## src/rtl/corep_pkg.sv

```systemverilog
// rtl/corep_pkg.sv - shared core types and constants for the branch-prediction front end
package corep;

    localparam int RAS_ENTRIES     = 16;
    localparam int LOG_RAS_ENTRIES = $clog2(RAS_ENTRIES);

    typedef logic [37:0]                PC38_t;
    typedef logic [LOG_RAS_ENTRIES-1:0] RAS_idx_t;

    localparam PC38_t INIT_PC38 = 38'h0;

endpackage

```

## src/rtl/ras.sv

```systemverilog
// rtl/ras.sv - circular return-address stack with zero-latency top read and checkpoint restore
// Optional occupancy counter and ret_empty flag: define RAS_OCCUPANCY_COUNT_EN.
module ras
    import corep::*;
#(
    parameter int    RAS_ENTRIES = corep::RAS_ENTRIES,
    parameter PC38_t INIT_PC38   = corep::INIT_PC38
) (
    input  logic     CLK,
    input  logic     RST,
    input  logic     link_valid,
    input  PC38_t    link_pc38,
    input  logic     ret_valid,
    output PC38_t    ret_pc38,
    output RAS_idx_t ras_index,
    input  logic     restore_valid,
`ifdef RAS_OCCUPANCY_COUNT_EN
    input  logic [LOG_RAS_ENTRIES:0] restore_count,
    output logic                     ret_empty,
`endif
    input  RAS_idx_t restore_ras_index
);

    PC38_t    entries_q [RAS_ENTRIES];
    RAS_idx_t idx_q, idx_d;
    logic     wr_en;
    RAS_idx_t wr_idx;

    // Restore wins outright; a call+return pair (RET_L) replaces the top in place.
    always_comb begin
        idx_d  = idx_q;
        wr_en  = 1'b0;
        wr_idx = idx_q;
        if (restore_valid) begin
            idx_d = restore_ras_index;
        end else if (link_valid && ret_valid) begin
            wr_en  = 1'b1;
            wr_idx = idx_q;
        end else if (link_valid) begin
            idx_d  = RAS_idx_t'(idx_q + 1'b1);
            wr_en  = 1'b1;
            wr_idx = RAS_idx_t'(idx_q + 1'b1);
        end else if (ret_valid) begin
            idx_d = RAS_idx_t'(idx_q - 1'b1);
        end
    end

    always_ff @(posedge CLK or posedge RST) begin
        if (RST) begin
            idx_q <= '0;
            for (int i = 0; i < RAS_ENTRIES; i++) begin
                entries_q[i] <= INIT_PC38;
            end
        end else begin
            idx_q <= idx_d;
            if (wr_en) begin
                entries_q[wr_idx] <= link_pc38;
            end
        end
    end

    assign ret_pc38  = entries_q[idx_q];
    assign ras_index = idx_q;

`ifdef RAS_OCCUPANCY_COUNT_EN
    localparam logic [LOG_RAS_ENTRIES:0] CNT_MAX = (LOG_RAS_ENTRIES+1)'(RAS_ENTRIES);

    logic [LOG_RAS_ENTRIES:0] cnt_q, cnt_d;

    // Counts live entries only; the pointer keeps wrapping independently of it.
    always_comb begin
        cnt_d = cnt_q;
        if (restore_valid) begin
            cnt_d = restore_count;
        end else if (link_valid && !ret_valid) begin
            if (cnt_q != CNT_MAX) begin
                cnt_d = cnt_q + 1'b1;
            end
        end else if (ret_valid && !link_valid) begin
            if (cnt_q != '0) begin
                cnt_d = cnt_q - 1'b1;
            end
        end
    end

    always_ff @(posedge CLK or posedge RST) begin
        if (RST) begin
            cnt_q <= '0;
        end else begin
            cnt_q <= cnt_d;
        end
    end

    assign ret_empty = (cnt_q == '0);
`endif

endmodule
```

## config.mk

```make
export PLATFORM = asap7
export DESIGN_NAME = ras
export DESIGN_NICKNAME = d
export VERILOG_FILES = /design/src/rtl/corep_pkg.sv /design/src/rtl/ras.sv
export SDC_FILE = /design/constraint.sdc
export NUM_CORES = 1
export LEC_CHECK = 0
export ABC_AREA = 1
export BUFFER_PORTS_ARGS = -buffer_cell BUFx2_ASAP7_75t_R
export CAP_MARGIN = 0
export CORE_ASPECT_RATIO = 0.9
export CORE_UTILIZATION = 45
export CORNER = WC
export CTS_BUF_LIST = BUFx4_ASAP7_75t_R BUFx8_ASAP7_75t_R
export DETAILED_ROUTE_END_ITERATION = 7
export SYNTH_ARGS = -nofsm -noshare
export SYNTH_HDL_FRONTEND = slang
export SYNTH_SLANG_ARGS = --single-unit
```

## constraint.sdc

```tcl
# times in ps, capacitances in fF
create_clock -name CLK -period 6480 [get_ports CLK]
set_input_delay 972 -clock CLK [delete_from_list [all_inputs] [get_ports CLK]]
set_output_delay 972 -clock CLK [all_outputs]
set_load 1 [all_outputs]
```

== After elaboration in Yosys (flattened, before gate mapping) ==
Cells that the tools add are included.
W data, S select, Z words.
Cells by class
  add/subtract/negate cells: 2
  order comparisons: 3
  equality and inequality tests: 1
  muxes and demuxes: 16
  bitwise operators: 2
  reduce and logical (&&, ||, !) cells: 4
Operators by type and width (count)
  $bwmux W608: 1
  $bmux W38 S4: 1
  $demux W38 S4: 1
  $mux W38: 3
  $mux W4: 7
  $ge A5 B5 Y1 const B: 2
  $not A4 Y5: 2
  $lt A5 B1 Y1 const B: 1
  $add A4 B1 Y4 const B: 1
  $sub A4 B1 Y4 const B: 1
  $mux W1: 3
  $reduce_bool A3 Y1: 1
  $logic_and A1 B1 Y1: 2
  $ne A2 B2 Y1 const B: 1
  $reduce_and A2 Y1: 1
Storage, ports and cells
  bits in registers: 612
  input port bits: 47

== Depth between registers and ports, before layout ==
Gate-level depths: netlist of run 1.
  word-level depth: 10
  mapped depth: 12

== Worst setup path after synthesis of run 1 ==
Ideal clock, no wire load.
  kind: input to register
  start: input port ret_valid
  end: register entries_q[427] (netlist name)
  arrival: 1336.1 ps
  data required time: 6440.9 ps
  setup slack: 5104.7 ps
  stages: 11
  cells stage by stage: BUFx3 > INVx1 > NAND2x1 > OAI21x1 > NAND2x1 > NAND2x2 > INVx2 > NAND2x1 > BUFx4f > BUFx4f > OAI21x1
On the way
  word-level cells in the longest chain between the ends: 9
  elaborated cells on any way between the ends: 12
  those cells by class: order compare: 2; mux: 7; bitwise: 1; reduce/logical: 2
RTL lines
  start: declaration: line ras.sv:13  | input logic ret_valid,
  $logic_and A1 B1 Y1 *: line ras.sv:36  | end else if (link_valid && ret_valid) begin
  $mux W4: line ras.sv:36
  $mux W4: line ras.sv:34  | if (restore_valid) begin
  $not A4 Y5 (implied by the code): line ras.sv:57  | entries_q[wr_idx] <= link_pc38;
  $ge A5 B5 Y1 (implied by the code) or $lt A5 B1 Y1 (tied branches): line ras.sv:57
  $logic_and A1 B1 Y1 (implied by the code): line ras.sv:57
  $mux W38 (implied by the code): line ras.sv:57
  $demux W38 S4: line ras.sv:57
  $bwmux W608: line ras.sv:57
  end signal: indexed assignment: line ras.sv:57
  end: declaration: line ras.sv:24  | PC38_t entries_q [RAS_ENTRIES];
Every way passes the cells marked *; elsewhere a longest branch is shown, timed or not.
A chain may end at the register's enable or synchronous reset.

== Final worst setup path of run 1 ==
  start: register idx_q[3], in the netlist ras_index[3]
  end: output port ret_pc38[36]
On the way
  word-level cells in the longest chain between the ends: 4
RTL lines
  start: declaration: line ras.sv:25  | RAS_idx_t idx_q, idx_d;
  start signal: assignment: line ras.sv:55  | idx_q <= idx_d;
  $not A4 Y5 (implied by the code): line ras.sv:62  | assign ret_pc38 = entries_q[idx_q];
  $bmux W38 S4: line ras.sv:62
  $mux W38 (implied by the code) (2 in a row): line ras.sv:62
  end: declaration: line ras.sv:14  | output PC38_t ret_pc38,
No other way between the ends. The select of a mux whose other input is x is not followed.

==> results.md, run 1 <==
- Power per standard cell area: 693.9 nW/um^2
- Sequential-to-total area share from yosys stat: between 40% and 50%
- # Post-CTS Setup Buffers: 0
- Max stage delay on crit path: 151 ps
- Cell Chain, Critical Path: BUFx5 -> INVx4 -> BUFx2 -> OAI21x1 -> NAND2x1 -> BUFx2
- Rel. slew slack: 5.950%
- Yosys reg bits: 612
- Hold crit path type: flop to flop
- TritonCTS clock tree: built
- Dominant cell type by area after synthesis: DFFASRHQNx1
- Switching part of the total power: 38.24%
- N_diodes: 0
- CTS sink cnt: 612
- Final WL: 14.09 mm
- Global Route Usage Sum: 12.29%
- Slew at the pin with the worst max-slew slack: 301.0 ps
- Delay-heaviest family, CP: buffers and inverters
- DR vias/cell: 8.043
- Setup CP Type: flop to output pin
- Slew Viols, Final: 0
- First-pass GRT wire length: ~21 mm
- Grt ovf: 0
- Max stage delay cell, worst path: INVx4
- Final-stage net count: 4512
- M2 wire length: 5.423 mm
- Worst reg2reg path depth: 10
- Cell Int Power: roughly 250 uW
- Setup slack at placement: about 4700 ps
- Min Clock Period, post-route: 1723 ps
- Critical path depth: 6
- Area of the multi-input gates: 253.8 sq um
- WL M4: about 1.5 mm
- Largest cells by area after synthesis: DFFASRHQNx1, OAI21x1, AO21x1
- Fin. Hold Viols: 0
- Critical Path End: ret_pc38[36]
- CP Launch Type: flop
- Fraction of layout cells with a size suffix above 1: 7.432%
- GP Congestion: roughly 0.55
- Worst reg2reg setup slack: 5373 ps
- Mapped Avg Cell Area: 0.1367 sq um
- Final critical-path share of the clock period: a little over a quarter
- I/O pin count: 89
- Total power: 407.1 uW
- Pleak: 4941 nW
- Post-DRT Antenna Nets: 0
- Cell repeated most along the worst path: BUFx2
- Logic pwr share: 40.9%
- Die area: 1365 sq um
- Die height: about 35 um
- Critical path capture point type: output pin
- Clk slew on worst S/H paths: 21 ps
- R2r endpoint: entries_q[92]$_DFFE_PP0P_
- Vias in the first global route: ~34000
- Top cell type's share of synthesized area: 42.22%
- Final setup margin: 4757 ps
- CP arrival: 751 ps
- Post-DP HPWL: 7.587 mm
- Skew-Pair Late Insertion Delay: between 100 and 150 ps
- Fin Setup TNS: 0 ps
- Core ar.: 1211 sq um
- Wire length per cell: roughly 2.9 um
- Final Skew: 9.593 ps
- Yosys warning total: 1
- Port Buffers: 88
- Critical Path Fanout Max: 43
- Setup violations, final: 0
- Netlist Area Pre-Place: 549.5 sq um
- Post-CTS Resized: 0
- Hold-fix buffers, CTS: 0
- Number of detailed-route iterations in the first pass: 4
- Residual DRC: 0
- Worst path bufs/invs: 4
- Unrepaired setup endpoints after global routing: no
- Maximum clock rate: around 580 MHz
- Library cells used by synthesis: 26
- Register area: 232.0 sq um
- M3 WL: 6.910 mm
- Net Sw Power: 155.7 uW
- Status: complete, no violations
- Maximum VDD drop: approximately 240 uV
- Drt first-iter violations: 668
- CTS HTree Levels: 3
- Clock power share: just under 20%
- Routed via count: around 39000
- Area grow syn2layout: 6.788%
- Critical Path Start: ras_index[3]$_DFFE_PP0P_
- Worst-case clock buffer depth: 3
- Maxcap violations: 0
- Cts bufs inserted: 81
- Die width: 38.83 um
- CP required: 5508 ps
- Pin count of the biggest net entering global routing: 103
- Flop pwr share: 39.6%
- Initial Util: 45.36%
- Layout filler cell count: 6468
- Syn Inst Count: 4020
- Clk root buf: BUFx8
- Rows: 122
- Reg2Reg Launch Point: ras_index[2]$_DFFE_PP0P_
## placed cells by master, fill, tap and decap left out
cell type / count
OAI21x1: 1151
INVx1: 654
NOR2x1: 5
NAND2x2: 2
BUFx6f: 11
DFFASRHQNx1: 612
NAND3x1: 155
BUFx8: 99
INVx4: 5
INVx2: 14
AO21x1: 615
BUFx4: 23
TIEHIx1: 612
XOR2x2: 4
AND2x2: 2
AOI22x1: 1
BUFx5: 34
NOR3x1: 3
BUFx3: 14
INVx6: 2
NOR2x2: 5
BUFx2: 113
AOI211x1: 1
INVx3: 6
AOI21x1: 163
NAND2x1: 212
OA21x2: 2
OR3x1: 1
## power by group through the flow
stage                     clock, mW  combinational [mW]  sequential (mW)
after CTS                    0.0797               0.167            0.161
after global placement            0               0.165            0.162
after floorplan                   0               0.150            0.162
after global routing         0.0830               0.177            0.164
final                        0.0793               0.167            0.161
after detailed placement          0               0.167            0.162
## per-stage QoR
stage          std cells  utilization (%)  cell area [sq um]  hold WS (ps)
2_1_floorplan       4631                -              576.2         94.21
3_3_place_gp        4688            46.72              566.0         95.52
3_5_place_dp        4688            46.72              566.0         96.50
4_1_cts             4827            48.44              586.8         96.91
5_1_grt             4827            48.44              586.8         99.87
6_report            4827            48.44              586.8         96.22
## worst reg2reg max path, delay by kind of cell (launching register included)
kind / cells / stage delay (ps)
buffers and inverters: 4 / 542
and+or+nand+nor: 5 / 356
DFF: 1 / 112
AOI/OAI and AO/OA: 1 / 53
## synthesized netlist by cell type, drive strengths merged
library cell	number
OAI21	1151
INV	664
AO21	615
DFFASRHQN	612
BUF	421
NAND2	214
AOI21	163
NAND3	155
NOR2	10
XOR2	4
NOR3	3
AND2	2
OA21	2
AOI211	1
AOI22	1
OR3	1
TIEHI	1
## worst min path at each step
stage	depth (start not counted)	to	startpoint	slack, ps
CTS	3	entries_q[253]$_DFFE_PP0P_	entries_q[253]$_DFFE_PP0P_	97
global placement	3	entries_q[547]$_DFFE_PP0P_	entries_q[547]$_DFFE_PP0P_	96
global route	3	entries_q[131]$_DFFE_PP0P_	entries_q[131]$_DFFE_PP0P_	100
floorplan	3	entries_q[0]$_DFFE_PP0P_	entries_q[0]$_DFFE_PP0P_	94
finish	3	entries_q[264]$_DFFE_PP0P_	entries_q[264]$_DFFE_PP0P_	96
detailed placement	3	entries_q[253]$_DFFE_PP0P_	entries_q[253]$_DFFE_PP0P_	97
## area by class of cell
class                   instances  area share, %
multi-input cells            2322          43.26
flip-flops and latches        612          39.54
clock inverters                17         0.1864
repair buffers                172          2.562
inverters                     664          5.017
tie cells                     612          4.562
clock buffers                 122          3.352
well taps                     306          1.521
## sequential cells by signal, indices dropped and copies added, names as in the netlist
signal / cells
entries_q: 608
ras_index: 4
## routing by layer
layer | part of all wire [%] | GRT usage (%) | vias to the layer above
M1 | - | - | 13400
M6 | 0 | 0 | 0
M4 | 11 | 2.416 | 227
M2 | 38 | 30.99 | 22693
M3 | 49 | 24.90 | 2503
M5 | 1.9 | 1.764 | 0
M7 | 0 | 0 | -
## cell families after synthesis
logic type | after synthesis | synth area share [%]
AOI/OAI and AO/OA | 1933 | 37.78
buffers and inverters | 1085 | 11.57
DFF | 612 | 42.22
and+or+nand+nor | 385 | 8.300
xor gates and xnor gates | 4 | 0.1168
other | 1 | 0.007961
Note: power is estimated with default switching activity, not from simulation.
==> run 2, diff against run 1 <==
--- a/config.mk
+++ b/config.mk
@@ -13,6 +13,7 @@
 export CORNER = WC
 export CTS_BUF_LIST = BUFx4_ASAP7_75t_R BUFx8_ASAP7_75t_R
 export DETAILED_ROUTE_END_ITERATION = 7
+export PLACE_DENSITY = 0.65
 export SYNTH_ARGS = -nofsm -noshare
 export SYNTH_HDL_FRONTEND = slang
 export SYNTH_SLANG_ARGS = --single-unit
==> constraint.sdc (replaced) <==
# times in ps, capacitances in fF
create_clock -name CLK -period 1545 [get_ports CLK]
set_input_delay 231.75 -clock CLK [delete_from_list [all_inputs] [get_ports CLK]]
set_output_delay 231.75 -clock CLK [all_outputs]
set_load 1 [all_outputs]
==> run 2 against run 1 <==
Via count up 1.1%. Die area stayed put. Largest power group unchanged. First-iteration DRC count increased by 9.4%. Setup slack got worse by 4300 ps.
==> results.md, run 2 (synthesis gave the netlist of run 1 again) <==
- Status: complete, no violations
- CP required: ~1300 ps
- Post-CTS Resized: 0
- Critical Path Fanout Max: 72
- Layout filler cell count: 6397
- Inst Count DP: 4688
- CP arrival: 829 ps
- Initial Util: 45.36%
- Global Route Usage Sum: between 10% and 20%
- Final core occ: 48.53%
- Switching part of the total power: 38.47%
- Fraction of layout cells with a size suffix above 1: 7.514%
- # Post-CTS Setup Buffers: 0
- Final WL: around 14 mm
- Non-Filler Instances: 4831
- Rows: 122
- Clk root buf: BUFx8
- CP Launch Type: flop
- Setup violations, final: 0
- Maxcap violations: 0
- Routed via count: 39262
- Final critical-path share of the clock period: 68.66%
- Die area: roughly 1400 sq um
- Drt first-iter violations: 731
- Clk slew on worst S/H paths: 23 ps
- Worst reg2reg path depth: 10
- Fin Setup TNS: 0 ps
- Commonest non-fill, non-tap cell in the layout: OAI21x1
- Die height: ~35 um
- Port Buffers: 88
- Hold path cells: 3
- Pleak: ~5000 nW
- Placed inst area: 566.0 sq um
- Rel. slew slack: 12.98%
- Grt ovf: 0
- Max FFs per register: 608
- Core ar.: 1211 sq um
- First-pass GRT wire length: 20.92 mm
- N_diodes: 0
- Pin count of the biggest net entering global routing: 86
- Hold_ws: between 90 and 100 ps
- Residual DRC: 0
- Final instance area: between 500 and 600 sq um
- Min Clock Period, post-route: around 1100 ps
- Power per standard cell area: about 2900 nW/um^2
- Area grow syn2layout: 6.989%
- Vias in the first global route: approximately 35000
- Most flops, register: entries_q
- Area of the multi-input gates: 253.8 sq um
- Slew at the pin with the worst max-slew slack: roughly 280 ps
- Setup CP Type: flop to output pin
- I/O pin count: between 80 and 90
- Slew Viols, Final: 0
- Maximum VDD drop: 1179 uV
- Setup slack at placement: 513.1 ps
- Max stage delay cell, worst path: BUFx2
- Cts bufs inserted: 79
- Hold crit path type: flop to flop
- Post-DRT Antenna Nets: 0
- Most frequent cells in the layout: OAI21x1, INVx1, AO21x1, DFFASRHQNx1, TIEHIx1
- Worst-case clock buffer depth: 3
- Cell Chain, Critical Path: BUFx6f -> INVx4 -> BUFx2 -> AO21x1 -> AO21x1 -> AOI21x1 -> OAI21x1 -> NAND2x1 -> BUFx2
- Critical path capture point type: output pin
- Max stage delay on crit path: 131 ps
- Flop pwr share: between 30% and 40%
- Final-stage net count: 4510
- DR vias/cell: 8.127
- Clock power share: about 20%
- Net Sw Power: 654.9 uW
- Wire length per cell: between 2 and 3 um
- CTS sink cnt: 612
- Post-DP HPWL: roughly 8 mm
- Maximum clock rate: 942.7 MHz
- Number of detailed-route iterations in the first pass: 4
- CTS HTree Levels: 3
- Die width: just under 40 um
- Hold-fix buffers, CTS: 0
- GP Congestion: roughly 0.55
- Fin. Hold Viols: 0
- Total power: roughly 1.7 mW
- Final setup margin: 484.2 ps
- Final Skew: approximately 11 ps
- Logic pwr share: 40.4%
- Skew-Pair Late Insertion Delay: 139 ps
- Register area: 232.0 sq um
- Cell Int Power: 1.043 mW
- TritonCTS clock tree: built
- Unrepaired setup endpoints after global routing: no
-- run 2: changes by cell type in the layout (fill, tap and decap cells not counted), moves of 2 or more --
cell	previous run	this run
BUFx2	113	107
BUFx3	14	23
BUFx5	34	36
BUFx6f	11	6
BUFx8	99	104
INVx3	6	2
-- run 2: metal layers --
layer	GRT usage, %	wire (um)
M2	29.85	4960
M3	25.58	7022
M4	2.488	1732
M5	1.868	296
M6	0	0
M7	0	0
-- run 2: power groups by stage --
| stage | registers (mW) | clock network, mW | logic, mW |
|---|---|---|---|
| after floorplan | 0.668 | 0 | 0.618 |
| after global placement | 0.677 | 0 | 0.679 |
| after detailed placement | 0.679 | 0 | 0.687 |
| after CTS | 0.672 | 0.343 | 0.688 |
| after global routing | 0.683 | 0.356 | 0.730 |
| final | 0.673 | 0.342 | 0.687 |
-- run 2: final timing paths --
check                                            from                    endpoint  slack (ps)
hold / removal             entries_q[318]$_DFFE_PP0P_  entries_q[318]$_DFFE_PP0P_          97
hold reg to reg            entries_q[318]$_DFFE_PP0P_  entries_q[318]$_DFFE_PP0P_          97
min in group asynchronous                         RST  entries_q[419]$_DFFE_PP0P_         117
max in group asynchronous                         RST  entries_q[397]$_DFFE_PP0P_        1026
setup reg to reg             ras_index[2]$_DFFE_PP0P_  entries_q[158]$_DFFE_PP0P_         507
setup / recovery             ras_index[1]$_DFFE_PP0P_                ret_pc38[32]         484
-- run 2: final cells by class --
type | instances | area share (%)
tie | 612 | 4.554
clock buffer | 128 | 3.512
tap | 306 | 1.518
timing repair buffer | 172 | 2.532
sequential | 612 | 39.46
clock inverter | 15 | 0.2158
inverter | 664 | 5.025
multi-input combinational | 2322 | 43.18
-- run 2: critical path, delay by kind of cell (launching register included) --
kind,cells,cell delay [ps]
buf+inv,4,372
flops,1,95
compound gates,4,141
simple gates,1,39
